===== src/rtl/fpga_mode_ctrl_if.sv =====
// SPI pins and mode-mux fan-out of fpga_mode_ctrl, grouped as one bundle.
//   master : ARM side; drives spck/mosi/ncs and observes the controller outputs
//   slave  : fpga_mode_ctrl side
// Signals:
//   spck, mosi, ncs  SPI clock, data and active-low chip select (asynchronous to pck0)
//   miso             status readback
//   major_mode       mode-mux select
//   conf_word        full configuration word; [7:5] mirrors major_mode
//   divisor          LF clock divisor
//   quiesce, busy    mux quiesce request / mode-switch sequence in progress
//   frame_err        one-cycle pulse on a dropped frame
interface fpga_mode_ctrl_if;
  logic       spck;
  logic       mosi;
  logic       ncs;
  logic       miso;
  logic [2:0] major_mode;
  logic [7:0] conf_word;
  logic [7:0] divisor;
  logic       quiesce;
  logic       busy;
  logic       frame_err;

  modport master (
    output spck, mosi, ncs,
    input  miso, major_mode, conf_word, divisor, quiesce, busy, frame_err
  );

  modport slave (
    input  spck, mosi, ncs,
    output miso, major_mode, conf_word, divisor, quiesce, busy, frame_err
  );
endinterface


===== src/rtl/fpga_mode_ctrl.sv =====
// Receives 16-bit ARM configuration frames over SPI (sampled in the pck0 domain) and
// sequences glitch-free major-mode changes: the muxes are held quiet for GUARD_CYCLES
// before the select switches and SETTLE_CYCLES after it.
// Ports:
//   pck0    system clock, all logic on posedge
//   nreset  asynchronous active-low reset
//   bus     fpga_mode_ctrl_if.slave: SPI pins in, miso/major_mode/conf_word/divisor/
//           quiesce/busy/frame_err out
// Frame: {cmd[3:0], 4'bx, data[7:0]}, MSB first. cmd 1 = conf update, 2 = divisor,
// 3 = mode off (conf update with 8'hE0); anything else is ignored.
// Optional feature: define FPGA_MODE_CTRL_READBACK_EN to shift a status word out on miso;
// otherwise miso is tied low.
module fpga_mode_ctrl #(
  parameter int unsigned GUARD_CYCLES  = 16,
  parameter int unsigned SETTLE_CYCLES = 8,
  parameter logic [7:0]  DIV_RESET     = 8'd95
) (
  input logic             pck0,
  input logic             nreset,
  fpga_mode_ctrl_if.slave bus
);

  typedef enum logic [1:0] {StIdle, StQuiesce, StSwitch, StSettle} state_e;

  localparam logic [7:0] GuardLoad   = 8'(GUARD_CYCLES - 1);
  localparam logic [7:0] SettleLoad  = (SETTLE_CYCLES == 0) ? 8'd0 : 8'(SETTLE_CYCLES - 1);
  localparam logic [7:0] ModeOffConf = 8'hE0;

  // Synchronizers and edge detectors
  logic spck_s1, spck_s2, spck_d;
  logic mosi_s1, mosi_s2;
  logic ncs_s1, ncs_s2, ncs_d;
  logic spck_rise, ncs_rise;

  // Frame capture and decoded outputs
  logic [15:0] shift_reg;
  logic [4:0]  bitcnt;
  logic [3:0]  frame_cmd;
  logic [7:0]  frame_data;
  logic        frame_drop;
  logic        conf_req;
  logic [7:0]  conf_data;
  logic        div_req;

  // Mode-switch sequencer
  state_e      state;
  logic [7:0]  cnt;
  logic [7:0]  pending;
  logic [7:0]  pend_nxt;
  logic        settle_done;
  logic [2:0]  major_mode;
  logic [7:0]  conf_word;
  logic [7:0]  divisor;
  logic        quiesce;
  logic        busy;
  logic        frame_err;

  logic unused_frame_pad;
  assign unused_frame_pad = ^shift_reg[11:8];

  always_ff @(posedge pck0 or negedge nreset) begin
    if (!nreset) begin
      spck_s1 <= 1'b0;
      spck_s2 <= 1'b0;
      spck_d  <= 1'b0;
      mosi_s1 <= 1'b0;
      mosi_s2 <= 1'b0;
      // ncs idles high; resetting its chain low would fake a frame end after reset.
      ncs_s1  <= 1'b1;
      ncs_s2  <= 1'b1;
      ncs_d   <= 1'b1;
    end else begin
      spck_s1 <= bus.spck;
      spck_s2 <= spck_s1;
      spck_d  <= spck_s2;
      mosi_s1 <= bus.mosi;
      mosi_s2 <= mosi_s1;
      ncs_s1  <= bus.ncs;
      ncs_s2  <= ncs_s1;
      ncs_d   <= ncs_s2;
    end
  end

  assign spck_rise = spck_s2 & ~spck_d;
  assign ncs_rise  = ncs_s2 & ~ncs_d;

  always_comb begin
    frame_cmd   = shift_reg[15:12];
    frame_data  = shift_reg[7:0];
    frame_drop  = ncs_rise && (bitcnt != 5'd16);
    conf_req    = 1'b0;
    conf_data   = frame_data;
    div_req     = 1'b0;
    if (ncs_rise && (bitcnt == 5'd16)) begin
      case (frame_cmd)
        4'h1: conf_req = 1'b1;
        4'h2: div_req = 1'b1;
        4'h3: begin
          conf_req  = 1'b1;
          conf_data = ModeOffConf;
        end
        default: ;
      endcase
    end
    // While a sequence runs, conf frames land in pending and the latest one wins, even
    // when it arrives in the same cycle as a switch or settle-end decision.
    pend_nxt    = (conf_req && (state != StIdle)) ? conf_data : pending;
    settle_done = ((state == StSwitch) && (SETTLE_CYCLES == 0)) ||
                  ((state == StSettle) && (cnt == 8'd0));
  end

  always_ff @(posedge pck0 or negedge nreset) begin
    if (!nreset) begin
      shift_reg  <= 16'h0000;
      bitcnt     <= 5'd0;
      state      <= StIdle;
      cnt        <= 8'd0;
      pending    <= 8'h00;
      major_mode <= 3'b111;
      conf_word  <= 8'hE0;
      divisor    <= DIV_RESET;
      quiesce    <= 1'b0;
      busy       <= 1'b0;
      frame_err  <= 1'b0;
    end else begin
      frame_err <= frame_drop;

      // ncs_s2 is already high in the frame-end cycle, so a coincident spck rise is dropped.
      if (ncs_rise) begin
        bitcnt <= 5'd0;
      end else if (spck_rise && !ncs_s2) begin
        shift_reg <= {shift_reg[14:0], mosi_s2};
        if (bitcnt != 5'd17) begin
          bitcnt <= bitcnt + 5'd1;
        end
      end

      if (div_req) begin
        divisor <= frame_data;
      end

      pending <= pend_nxt;

      case (state)
        StIdle: begin
          if (conf_req) begin
            if (conf_data[7:5] == major_mode) begin
              conf_word <= conf_data;
            end else begin
              pending <= conf_data;
              state   <= StQuiesce;
              cnt     <= GuardLoad;
              quiesce <= 1'b1;
              busy    <= 1'b1;
            end
          end
        end
        StQuiesce: begin
          if (cnt == 8'd0) begin
            state      <= StSwitch;
            major_mode <= pend_nxt[7:5];
            conf_word  <= pend_nxt;
          end else begin
            cnt <= cnt - 8'd1;
          end
        end
        StSwitch: begin
          if (SETTLE_CYCLES != 0) begin
            state <= StSettle;
            cnt   <= SettleLoad;
          end
        end
        StSettle: begin
          if (cnt != 8'd0) begin
            cnt <= cnt - 8'd1;
          end
        end
        default: state <= StIdle;
      endcase

      // A request that arrived mid-sequence for another mode chains straight into a new
      // guard window; otherwise the latest same-mode word is committed and the muxes released.
      if (settle_done) begin
        if (pend_nxt[7:5] != major_mode) begin
          state <= StQuiesce;
          cnt   <= GuardLoad;
        end else begin
          conf_word <= pend_nxt;
          state     <= StIdle;
          quiesce   <= 1'b0;
          busy      <= 1'b0;
        end
      end
    end
  end

`ifdef FPGA_MODE_CTRL_READBACK_EN
  logic        spck_fall, ncs_fall;
  logic [15:0] status_sr;
  logic        frame_err_sticky;

  assign spck_fall = ~spck_s2 & spck_d;
  assign ncs_fall  = ~ncs_s2 & ncs_d;

  always_ff @(posedge pck0 or negedge nreset) begin
    if (!nreset) begin
      status_sr        <= 16'h0000;
      frame_err_sticky <= 1'b0;
    end else if (ncs_fall) begin
      status_sr        <= {busy, frame_err_sticky, 3'b000, major_mode, conf_word};
      frame_err_sticky <= 1'b0;
    end else begin
      if (spck_fall && !ncs_s2) begin
        status_sr <= {status_sr[14:0], 1'b0};
      end
      if (frame_drop) begin
        frame_err_sticky <= 1'b1;
      end
    end
  end

  assign bus.miso = status_sr[15];
`else
  assign bus.miso = 1'b0;
`endif

  assign bus.major_mode = major_mode;
  assign bus.conf_word  = conf_word;
  assign bus.divisor    = divisor;
  assign bus.quiesce    = quiesce;
  assign bus.busy       = busy;
  assign bus.frame_err  = frame_err;

endmodule


===== src/flat_wrapper.sv =====
// flat-port wrapper written by rule: the top's interface ports become plain ports
module fpga_mode_ctrl_flat 
#(
  parameter int unsigned GUARD_CYCLES  = 16,
  parameter int unsigned SETTLE_CYCLES = 8,
  parameter logic [7:0]  DIV_RESET     = 8'd95
)
  (pck0, nreset, bus_spck, bus_mosi, bus_ncs, bus_miso, bus_major_mode, bus_conf_word, bus_divisor, bus_quiesce, bus_busy, bus_frame_err);
  fpga_mode_ctrl_if bus_i ();
  input logic pck0;
  input logic nreset;
  input wire logic [$bits(bus_i.spck)-1:0] bus_spck;
  input wire logic [$bits(bus_i.mosi)-1:0] bus_mosi;
  input wire logic [$bits(bus_i.ncs)-1:0] bus_ncs;
  output wire logic [$bits(bus_i.miso)-1:0] bus_miso;
  output wire logic [$bits(bus_i.major_mode)-1:0] bus_major_mode;
  output wire logic [$bits(bus_i.conf_word)-1:0] bus_conf_word;
  output wire logic [$bits(bus_i.divisor)-1:0] bus_divisor;
  output wire logic [$bits(bus_i.quiesce)-1:0] bus_quiesce;
  output wire logic [$bits(bus_i.busy)-1:0] bus_busy;
  output wire logic [$bits(bus_i.frame_err)-1:0] bus_frame_err;
  assign bus_i.spck = bus_spck;
  assign bus_i.mosi = bus_mosi;
  assign bus_i.ncs = bus_ncs;
  assign bus_miso = bus_i.miso;
  assign bus_major_mode = bus_i.major_mode;
  assign bus_conf_word = bus_i.conf_word;
  assign bus_divisor = bus_i.divisor;
  assign bus_quiesce = bus_i.quiesce;
  assign bus_busy = bus_i.busy;
  assign bus_frame_err = bus_i.frame_err;
  fpga_mode_ctrl #(.GUARD_CYCLES(GUARD_CYCLES), .SETTLE_CYCLES(SETTLE_CYCLES), .DIV_RESET(DIV_RESET)) u_core (.pck0(pck0), .nreset(nreset), .bus(bus_i));
endmodule

===== config.mk =====
export PLATFORM = asap7
export DESIGN_NAME = fpga_mode_ctrl_flat
export DESIGN_NICKNAME = d
export VERILOG_FILES = /design/src/rtl/fpga_mode_ctrl_if.sv /design/src/rtl/fpga_mode_ctrl.sv /design/src/flat_wrapper.sv
export SDC_FILE = /design/constraint.sdc
export NUM_CORES = 1
export LEC_CHECK = 0
export ABC_AREA = 1
export BUFFER_PORTS_ARGS = -buffer_cell BUFx4_ASAP7_75t_R
export CAP_MARGIN = 20
export CORE_ASPECT_RATIO = 1.1
export CORE_MARGIN = 1
export CORE_UTILIZATION = 40
export CORNER = BC
export DETAILED_ROUTE_END_ITERATION = 12
export GPL_TIMING_DRIVEN = 0
export PLACE_DENSITY_LB_ADDON = 0.25
export SKIP_LAST_GASP = 1
export SYNTH_ARGS = -nofsm -noshare
export SYNTH_HDL_FRONTEND = slang
export SYNTH_SLANG_ARGS = --single-unit

===== constraint.sdc =====
# times in ps, capacitances in fF
create_clock -name pck0 -period 310 [get_ports pck0]
set_input_delay 62 -clock pck0 [delete_from_list [all_inputs] [get_ports pck0]]
set_output_delay 62 -clock pck0 [all_outputs]
set_load 2 [all_outputs]

# Word-level counts from Yosys, hierarchy flattened
# Cells that the tools add are included.
[word_totals] ff_bits=69 in_bits=5 out_inout_bits=23
[classes] n_addsub=2 n_eq_ne=14 n_mux=42 bitwise=5 n_reduce_logical=18
[op_table] op="2-to-1 mux 8 bit" count=17
[op_table] op="one-hot mux 8 bit (4 select lines)" count=1
[op_table] op="one-hot mux 8 bit (2 select lines)" count=1
[op_table] op="2-to-1 mux 1 bit" count=15
[op_table] op="2-to-1 mux 5 bit" count=3
[op_table] op="inequality test 5 bit, second input constant" count=2
[op_table] op="equality test 4 x 2 -> 1 bit, second input constant" count=2
[op_table] op="logical NOT 8 bit" count=1
[op_table] op="2-to-1 mux 2 bit" count=4
[op_table] op="nonzero test 8 bit" count=1
[op_table] op="subtractor 8 x 1 -> 8 bit, second input constant" count=1
[op_table] op="inequality test 3 x 1 -> 1 bit, second input constant" count=2
[op_table] op="one-hot mux 2 bit (3 select lines)" count=1
[op_table] op="AND reduction 2 bit" count=3
[op_table] op="nonzero test 2 bit" count=3
[op_table] op="adder 5 x 1 -> 5 bit, second input constant" count=1
[op_table] op="equality test 5 bit, second input constant" count=1
[op_table] op="logical AND 1 bit" count=5
[op_table] op="equality test 2 bit, second input constant" count=2
[op_table] op="equality test 4 x 1 -> 1 bit, second input constant" count=1
[op_table] op="AND reduction 4 bit" count=1
[op_table] op="nonzero test 4 bit" count=1
[op_table] op="equality test 3 bit" count=1
[op_table] op="inequality test 3 x 2 -> 1 bit, second input constant" count=1
[op_table] op="other kinds (7)" count=10

# Logic depth before layout (Yosys ltp)
# Gate-level depths: netlist (run 1).
[logic_depth] ltp_word=10 mapped_depth=14

# Worst setup path after synthesis (run 1)
# OpenSTA, ideal clock, no wires.
[synth_path] kind="register -> register" start="reg u_core.bitcnt[0]" end="reg u_core.conf_word[0], in the netlist u_core.bus.conf_word[0]" setup_ps=15.0 arrival_ps=238.0 required_time_ps=295.0 setup_slack_ps=57.0 path_stages_with_launch=13 n_path_buf=0 cell_sequence="DFFASRHQNx1 AND2x4 INVx1 NOR3x1 NAND3x1 NAND2x1 AOI21x1 NOR2x1 NAND2x2 NOR2x1 NAND2x1 OAI21x1 NAND2x1"
[synth_via] elab_chain_cells=9
[synth_lines] item="start: declaration" line="fpga_mode_ctrl.sv:37" text="logic [4:0] bitcnt;"
[synth_lines] item="start signal: assignment" line="fpga_mode_ctrl.sv:134" text="bitcnt <= bitcnt + 5'd1;"
[synth_lines] item="equality test 5 bit (*)" line="fpga_mode_ctrl.sv:94" text="if (ncs_rise && (bitcnt == 5'd16)) begin"
[synth_lines] item="logical AND 1 bit (*)" line="fpga_mode_ctrl.sv:94"
[synth_lines] item="2-to-1 mux 8 bit / 2-to-1 mux 1 bit (equally long branches)" line="fpga_mode_ctrl.sv:94"
[synth_lines] item="equality test 3 bit / logical AND 1 bit (equally long branches)" line="fpga_mode_ctrl.sv:147, fpga_mode_ctrl.sv:107"
[synth_lines] item="2-to-1 mux 8 bit, on equally long branches" line="fpga_mode_ctrl.sv:147, fpga_mode_ctrl.sv:107"
[synth_lines] item="2-to-1 mux 8 bit, on equally long branches" line="fpga_mode_ctrl.sv:146, fpga_mode_ctrl.sv:159"
[synth_lines] item="one-hot mux 8 bit (2 select lines)" line="fpga_mode_ctrl.sv:144" text="case (state)"
[synth_lines] item="2-to-1 mux 8 bit" line="fpga_mode_ctrl.sv:184" text="if (pend_nxt[7:5] != major_mode) begin"
[synth_lines] item="2-to-1 mux 8 bit (*)" line="fpga_mode_ctrl.sv:183" text="if (settle_done) begin"
[synth_lines] item="end signal: assignment" line="fpga_mode_ctrl.sv:148" text="conf_word <= conf_data;"
[synth_lines] item="end signal: assignment" line="fpga_mode_ctrl.sv:162" text="conf_word <= pend_nxt;"
[synth_lines] item="end signal: assignment" line="fpga_mode_ctrl.sv:188" text="conf_word <= pend_nxt;"
[synth_lines] item="end: declaration" line="fpga_mode_ctrl.sv:52" text="logic [7:0] conf_word;"
# Mark *: on every way between the ends. The rest lies on a longest branch, timed or not.
# A chain may end at the register's enable or synchronous reset.

# Worst setup path after layout (run 1)
[layout_path] start="reg u_core.bitcnt[0]" end="reg u_core.conf_word[6], in the netlist u_core.bus.conf_word[6]"
# The elaborated chain is that of the path after synthesis.

==> results of run 1 <==
power breakdown:
group	internal [W]	switching (W)
clock	0.000115	0.000123
combinational	0.0000490	0.0000783
sequential	0.000246	0.0000259
path summary, 6_finish.rpt:
path                                  start                 endpoint
max                        u_core.bitcnt[0]  u_core.bus.conf_word[6]
max reg2reg                u_core.bitcnt[0]  u_core.bus.conf_word[6]
min in group asynchronous            nreset            u_core.cnt[6]
max in group asynchronous            nreset            u_core.ncs_s1
min                                bus_spck           u_core.spck_s1
min reg2reg                  u_core.mosi_s1           u_core.mosi_s2
layout by cell type (no fill, tap or decap), drive strengths merged:
cell       Yosys  layout
OR3            1       1
INV           69      72
AO32           1       1
OA21           9       9
OR5            3       3
OAI21         23      23
NOR3          11      11
XOR2           6       6
NOR2          65      65
NAND2         50      50
AO21          43      43
BUF           14      52
NAND3         10      10
AND2          12      12
OAI22          1       1
XNOR2          2       2
AOI21         28      28
OA211          1       1
TIELO          1       1
AND3          11      11
DFFASRHQN     69      69
TIEHI          1      69
final cells by class:
| class | instances | area, sq um |
|---|---|---|
| fillers | 762 | 77.8 |
| plain buffers | 14 | 1.20 |
| well taps | 94 | 2.74 |
| multi-input cells | 277 | 29.6 |
| flip-flops and latches | 69 | 26.2 |
| clock buffers | 12 | 1.40 |
| repair buffers | 26 | 2.65 |
| inverters | 69 | 3.18 |
| tie cells | 70 | 3.06 |
| clock inverters | 3 | 0.233 |
worst max-delay path, stage by stage, from the launching register on:
cell and delay [ps]:
DFFASRHQNx1 54, AND2x4 23, INVx1 10, NOR3x1 23
NAND2x1 31, INVx1 31, NAND3x1 22, BUFx3 27
AND2x2 18, OAI21x1 8, AOI21x1 9
stage by stage:
stage / cells / worst slack, ps / cell area [sq um] / hold slack, ps
floorplan: 499 / 57.0 / 63.2 / 30.8
global placement: 619 / 40.1 / 68.6 / 31.1
detailed placement: 619 / 38.1 / 68.6 / 31.9
CTS: 634 / 35.2 / 70.2 / 15.3
global route: 634 / 26.2 / 70.2 / 13.4
finish: 634 / 36.6 / 70.2 / 17.0
routing by layer:
layer	track usage [%]	wire (um)	vias up
M1	-	-	1494
M2	14.9	429	2228
M3	14.0	569	139
M4	1.42	51	31
M5	2.68	31	0
M6	0	0	0
M7	0	0	-
cells by family (layout without fill, tap and decap cells):
group / count (synthesis) / after routing / synth area share (%)
DFF: 69 / 69 / 43.4
xor gates and xnor gates: 8 / 8 / 2.18
buffers and inverters: 83 / 124 / 7.27
and+or+nand+nor: 163 / 163 / 28.6
AOI/OAI and AO/OA: 106 / 106 / 18.3
other: 2 / 70 / 0.145
==> impl_results.md, run 1 <==
- Largest cells by area after synthesis: DFFASRHQNx1 43%, NOR2x1 9.0%, NAND2x1 6.2%, AO21x1 6.0%, AOI21x1 5.4%
- Worst-path clk slew: 17 ps
- Die Ht: 14.9 um
- Worst slew margin: 41.8%
- Commonest cells in the netlist: 69 x DFFASRHQNx1, 63 x INVx1, 62 x NOR2x1
- Worst Hold Class: in2reg
- Top-area cell type share of the netlist area: 43.4%
- Cells on worst reg2reg path: 10
- RSZ-0062 raised after global routing: false
- Vias in the first global route: 3,634
- Global route overflow: 0
- Final Slew Violations: 0
- Final Skew: 2.77 ps
- Yosys reg bits: 69
- Largest net degree at the start of global routing: 70
- Tot Pwr: 0.000636 W
- Core area: 148 sq um
- Cell variety after synth: 36
- Clock Path Buffers: 2
- Cell taking the most area after synthesis: DFFASRHQNx1
- Die X: 13.7 um
- Wire length of the first global-routing pass: 1790 um
- Via count: 3,892
- Main synth FF type: DFFASRHQNx1
- P per Cell Area: 9060 nW/um^2
- Worst path required time: 343 ps
- Lkg Pwr: 36.0 nW
- Final worst path period share: 88.2%
- Antenna fix cells: 0
- Mapped Avg Cell Area: 0.140 sq um
- Crit end category: flip-flop
- DR DRC count: 0
- Tmin final: 273 ps
- 1st-pass router iterations: 4
- Seq/Total Area, Yosys: 43.4%
- Mapped Area: 60.2 sq um
- Worst R2R Setup Slack: 37 ps
- Via density: 6.14
- WHS Path Cells: 1
- Max reg flops: 16
- Share of layout cells above drive strength 1: 19.8%
- CTS tree: built
- Fin nets: 541
- Crit Path Class: reg2reg
- I/O pin cnt: 28
- Crit path launch type: flip-flop
- Fin. Hold Viols: 0
- Detailed-route wire length per cell: 1.71 um
- Final ANT Viol Nets: 0
- Post-CTS setup repair buffer count: 0
- Crit path max fanout: 10
- Clock Sinks: 69
- DRT Wirelength: 1080 um
- Layout Area Growth over Synthesis: 16.6%
- Core Util, Final: 47.4%
- Top-count cell post-synth: DFFASRHQNx1
- Root Driver: BUFx4
- Syn Inst Count: 431
- TNS Setup: 0 ps
- DP HPWL: 798 um
- Synthesis warning total: 1
- Arrival time at the worst endpoint: 307 ps
- DIE AREA: 204 sq um
- Worst-skew pair later-pin latency: 47 ps
- Starting DRT DRC Count: 71
- # hold bufs at CTS: 0
- CTS H-tree lvls: 3
- Worst-margin pin slew: 186 ps
- Worst IR Drop VDD: 2610 uV
- Routability cong.: 0.529
- GRT Total Usage: 6.79%
- Setup-failing EPs final: 0
- CTS buffer count: 9
- Fraction of registers with async set or reset after synthesis: 100%
- Port bufs: 26
- Post-cts sizing count: 0
- Fmax achieved: 3.66 GHz
- Status: finished, final reports clean
- Maxcap violations: 0
- Starting density of the core: 40.7%
- Site row count: 47
Note: power is estimated with default switching activity, not from simulation.
==> run 2: changes to the inputs <==
- BUFFER_PORTS_ARGS: -buffer_cell BUFx4_ASAP7_75t_R -> unset
- CTS_BUF_LIST: unset -> BUFx4_ASAP7_75t_R
- DONT_BUFFER_PORTS: unset -> 1
==> impl_results.md, run 2 (synthesis gave the netlist of run 1 again) <==
- Status: finished, final reports clean
- CP most frequent cell: INVx1
- Maxcap violations: 0
- CTS buffer count: 9
- Buf/Inv on CP: 3
- Worst IR Drop VDD: 2370 uV
- Worst-path clk slew: 17 ps
- CTS H-tree lvls: 3
- I/O pin cnt: 28
- GRT Total Usage: 6.91%
- Clock Path Buffers: 2
- Arrival time at the worst endpoint: 306 ps
- Crit end category: flip-flop
- Post-cts sizing count: 0
- Global route overflow: 0
- RSZ-0062 raised after global routing: false
- DIE AREA: 204 sq um
- Max reg flops: 16
- Detailed-route wire length per cell: 1.80 um
- DP HPWL: 806 um
- Setup ws final: 36.0 ps
- Fillers: 788
- Wire length on M3: 592 um
- Final worst path period share: 88.4%
- Cells on worst reg2reg path: 10
- Layout Area Growth over Synthesis: 12.5%
- Crit path launch type: flip-flop
- # hold bufs at CTS: 6
- Via count: 3,795
- Starting density of the core: 40.7%
- Area after DPL: 65.9 sq um
- Final ANT Viol Nets: 0
- WHS: 1.96 ps
- Die X: 13.7 um
- Largest net degree at the start of global routing: 46
- Crit path max fanout: 10
- Crit Path Class: reg2reg
- Die Ht: 14.9 um
- TNS Setup: 0 ps
- Cell family with most CP delay: simple AND/OR/NAND/NOR gates
- Crit-path max cell delay: 54 ps
- Fin area: 67.8 sq um
- P per Cell Area: 8870 nW/um^2
- M2 wire length: 429 um
- M4 routed WL: 56 um
- Worst path required time: 342 ps
- Site row count: 47
- Final Slew Violations: 0
- Post-CTS setup repair buffer count: 0
- CTS tree: built
- Final Skew: 3.10 ps
- Root Driver: BUFx4
- 1st-pass router iterations: 4
- Core Util, Final: 45.8%
- Cells along the critical path: AND2x4, INVx1, NOR3x1, NAND2x1, INVx1, NAND3x1, BUFx3, AND2x2, OAI21x1, AOI21x1
- Worst-margin pin slew: 88.9 ps
- Levels on crit path: 10
- Fin. Hold Viols: 0
- Post-Place Setup Slack: 37.3 ps
- Wire length of the first global-routing pass: 1810 um
- Port bufs: 0
- Lkg Pwr: 33.4 nW
- Worst-skew pair later-pin latency: 47 ps
- Clock Sinks: 69
- Core area: 148 sq um
- Fin nets: 521
- Tmin final: 274 ps
- Setup-failing EPs final: 0
- Most frequent cells in the layout: 69 x DFFASRHQNx1, 69 x TIEHIx1, 63 x INVx1, 62 x NOR2x1, 43 x NAND2x1
- DRT Wirelength: 1110 um
- Slowest CP cell: DFFASRHQNx1
- Share of layout cells above drive strength 1: 16.9%
- Routability cong.: 0.522
- Fmax achieved: 3.65 GHz
- Via density: 6.17
- DR DRC count: 0
- Worst slew margin: 72.2%
- Starting DRT DRC Count: 55
- Worst Hold Class: in2async
- Top Layer Used: M5
- Antenna fix cells: 0
- Vias in the first global route: 3,602
## run 2: metal layers
| layer | vias to the layer above | track usage [%] |
|---|---|---|
| M7 | - | 0 |
| M3 | 130 | 14.8 |
| M2 | 2175 | 14.8 |
| M1 | 1457 | - |
| M4 | 33 | 1.69 |
| M6 | 0 | 0 |
| M5 | 0 | 2.20 |
## run 2: metrics by stage
step                      power [W]  std cells
after global placement     0.000395        593
after detailed placement   0.000396        593
after global routing       0.000624        615
final                      0.000601        615
after floorplan            0.000384        499
after CTS                  0.000605        615
## run 2: path summary, 6_finish.rpt
kind                                  start                        to  slack (ps)
setup / recovery           u_core.bitcnt[0]   u_core.bus.conf_word[6]          36
hold / removal                       nreset   u_core.bus.conf_word[5]           2
setup reg to reg           u_core.bitcnt[0]   u_core.bus.conf_word[6]          36
hold reg to reg              u_core.mosi_s1            u_core.mosi_s2          29
max in group asynchronous            nreset  u_core.bus.major_mode[1]         252
min in group pck0                   bus_ncs             u_core.ncs_s1          12
## run 2: area by class of cell
class | count | area [sq um] | area share, %
Clock buffer | 10 | 1.02 | 1.51
Multi-Input combinational cell | 277 | 29.6 | 43.7
Clock inverter | 6 | 0.379 | 0.560
Inverter | 69 | 3.18 | 4.69
Tie cell | 70 | 3.06 | 4.52
Timing Repair Buffer | 6 | 0.437 | 0.646
Buffer | 14 | 1.20 | 1.76
Sequential cell | 69 | 26.2 | 38.6
Tap cell | 94 | 2.74 | 4.05
## run 2: power by group
part           leakage [nW]  internal (W)  switching, W
combinational          25.1     0.0000484     0.0000750
sequential             7.29      0.000246     0.0000258
clock                 0.989     0.0000838      0.000122
total                  33.4      0.000378      0.000223
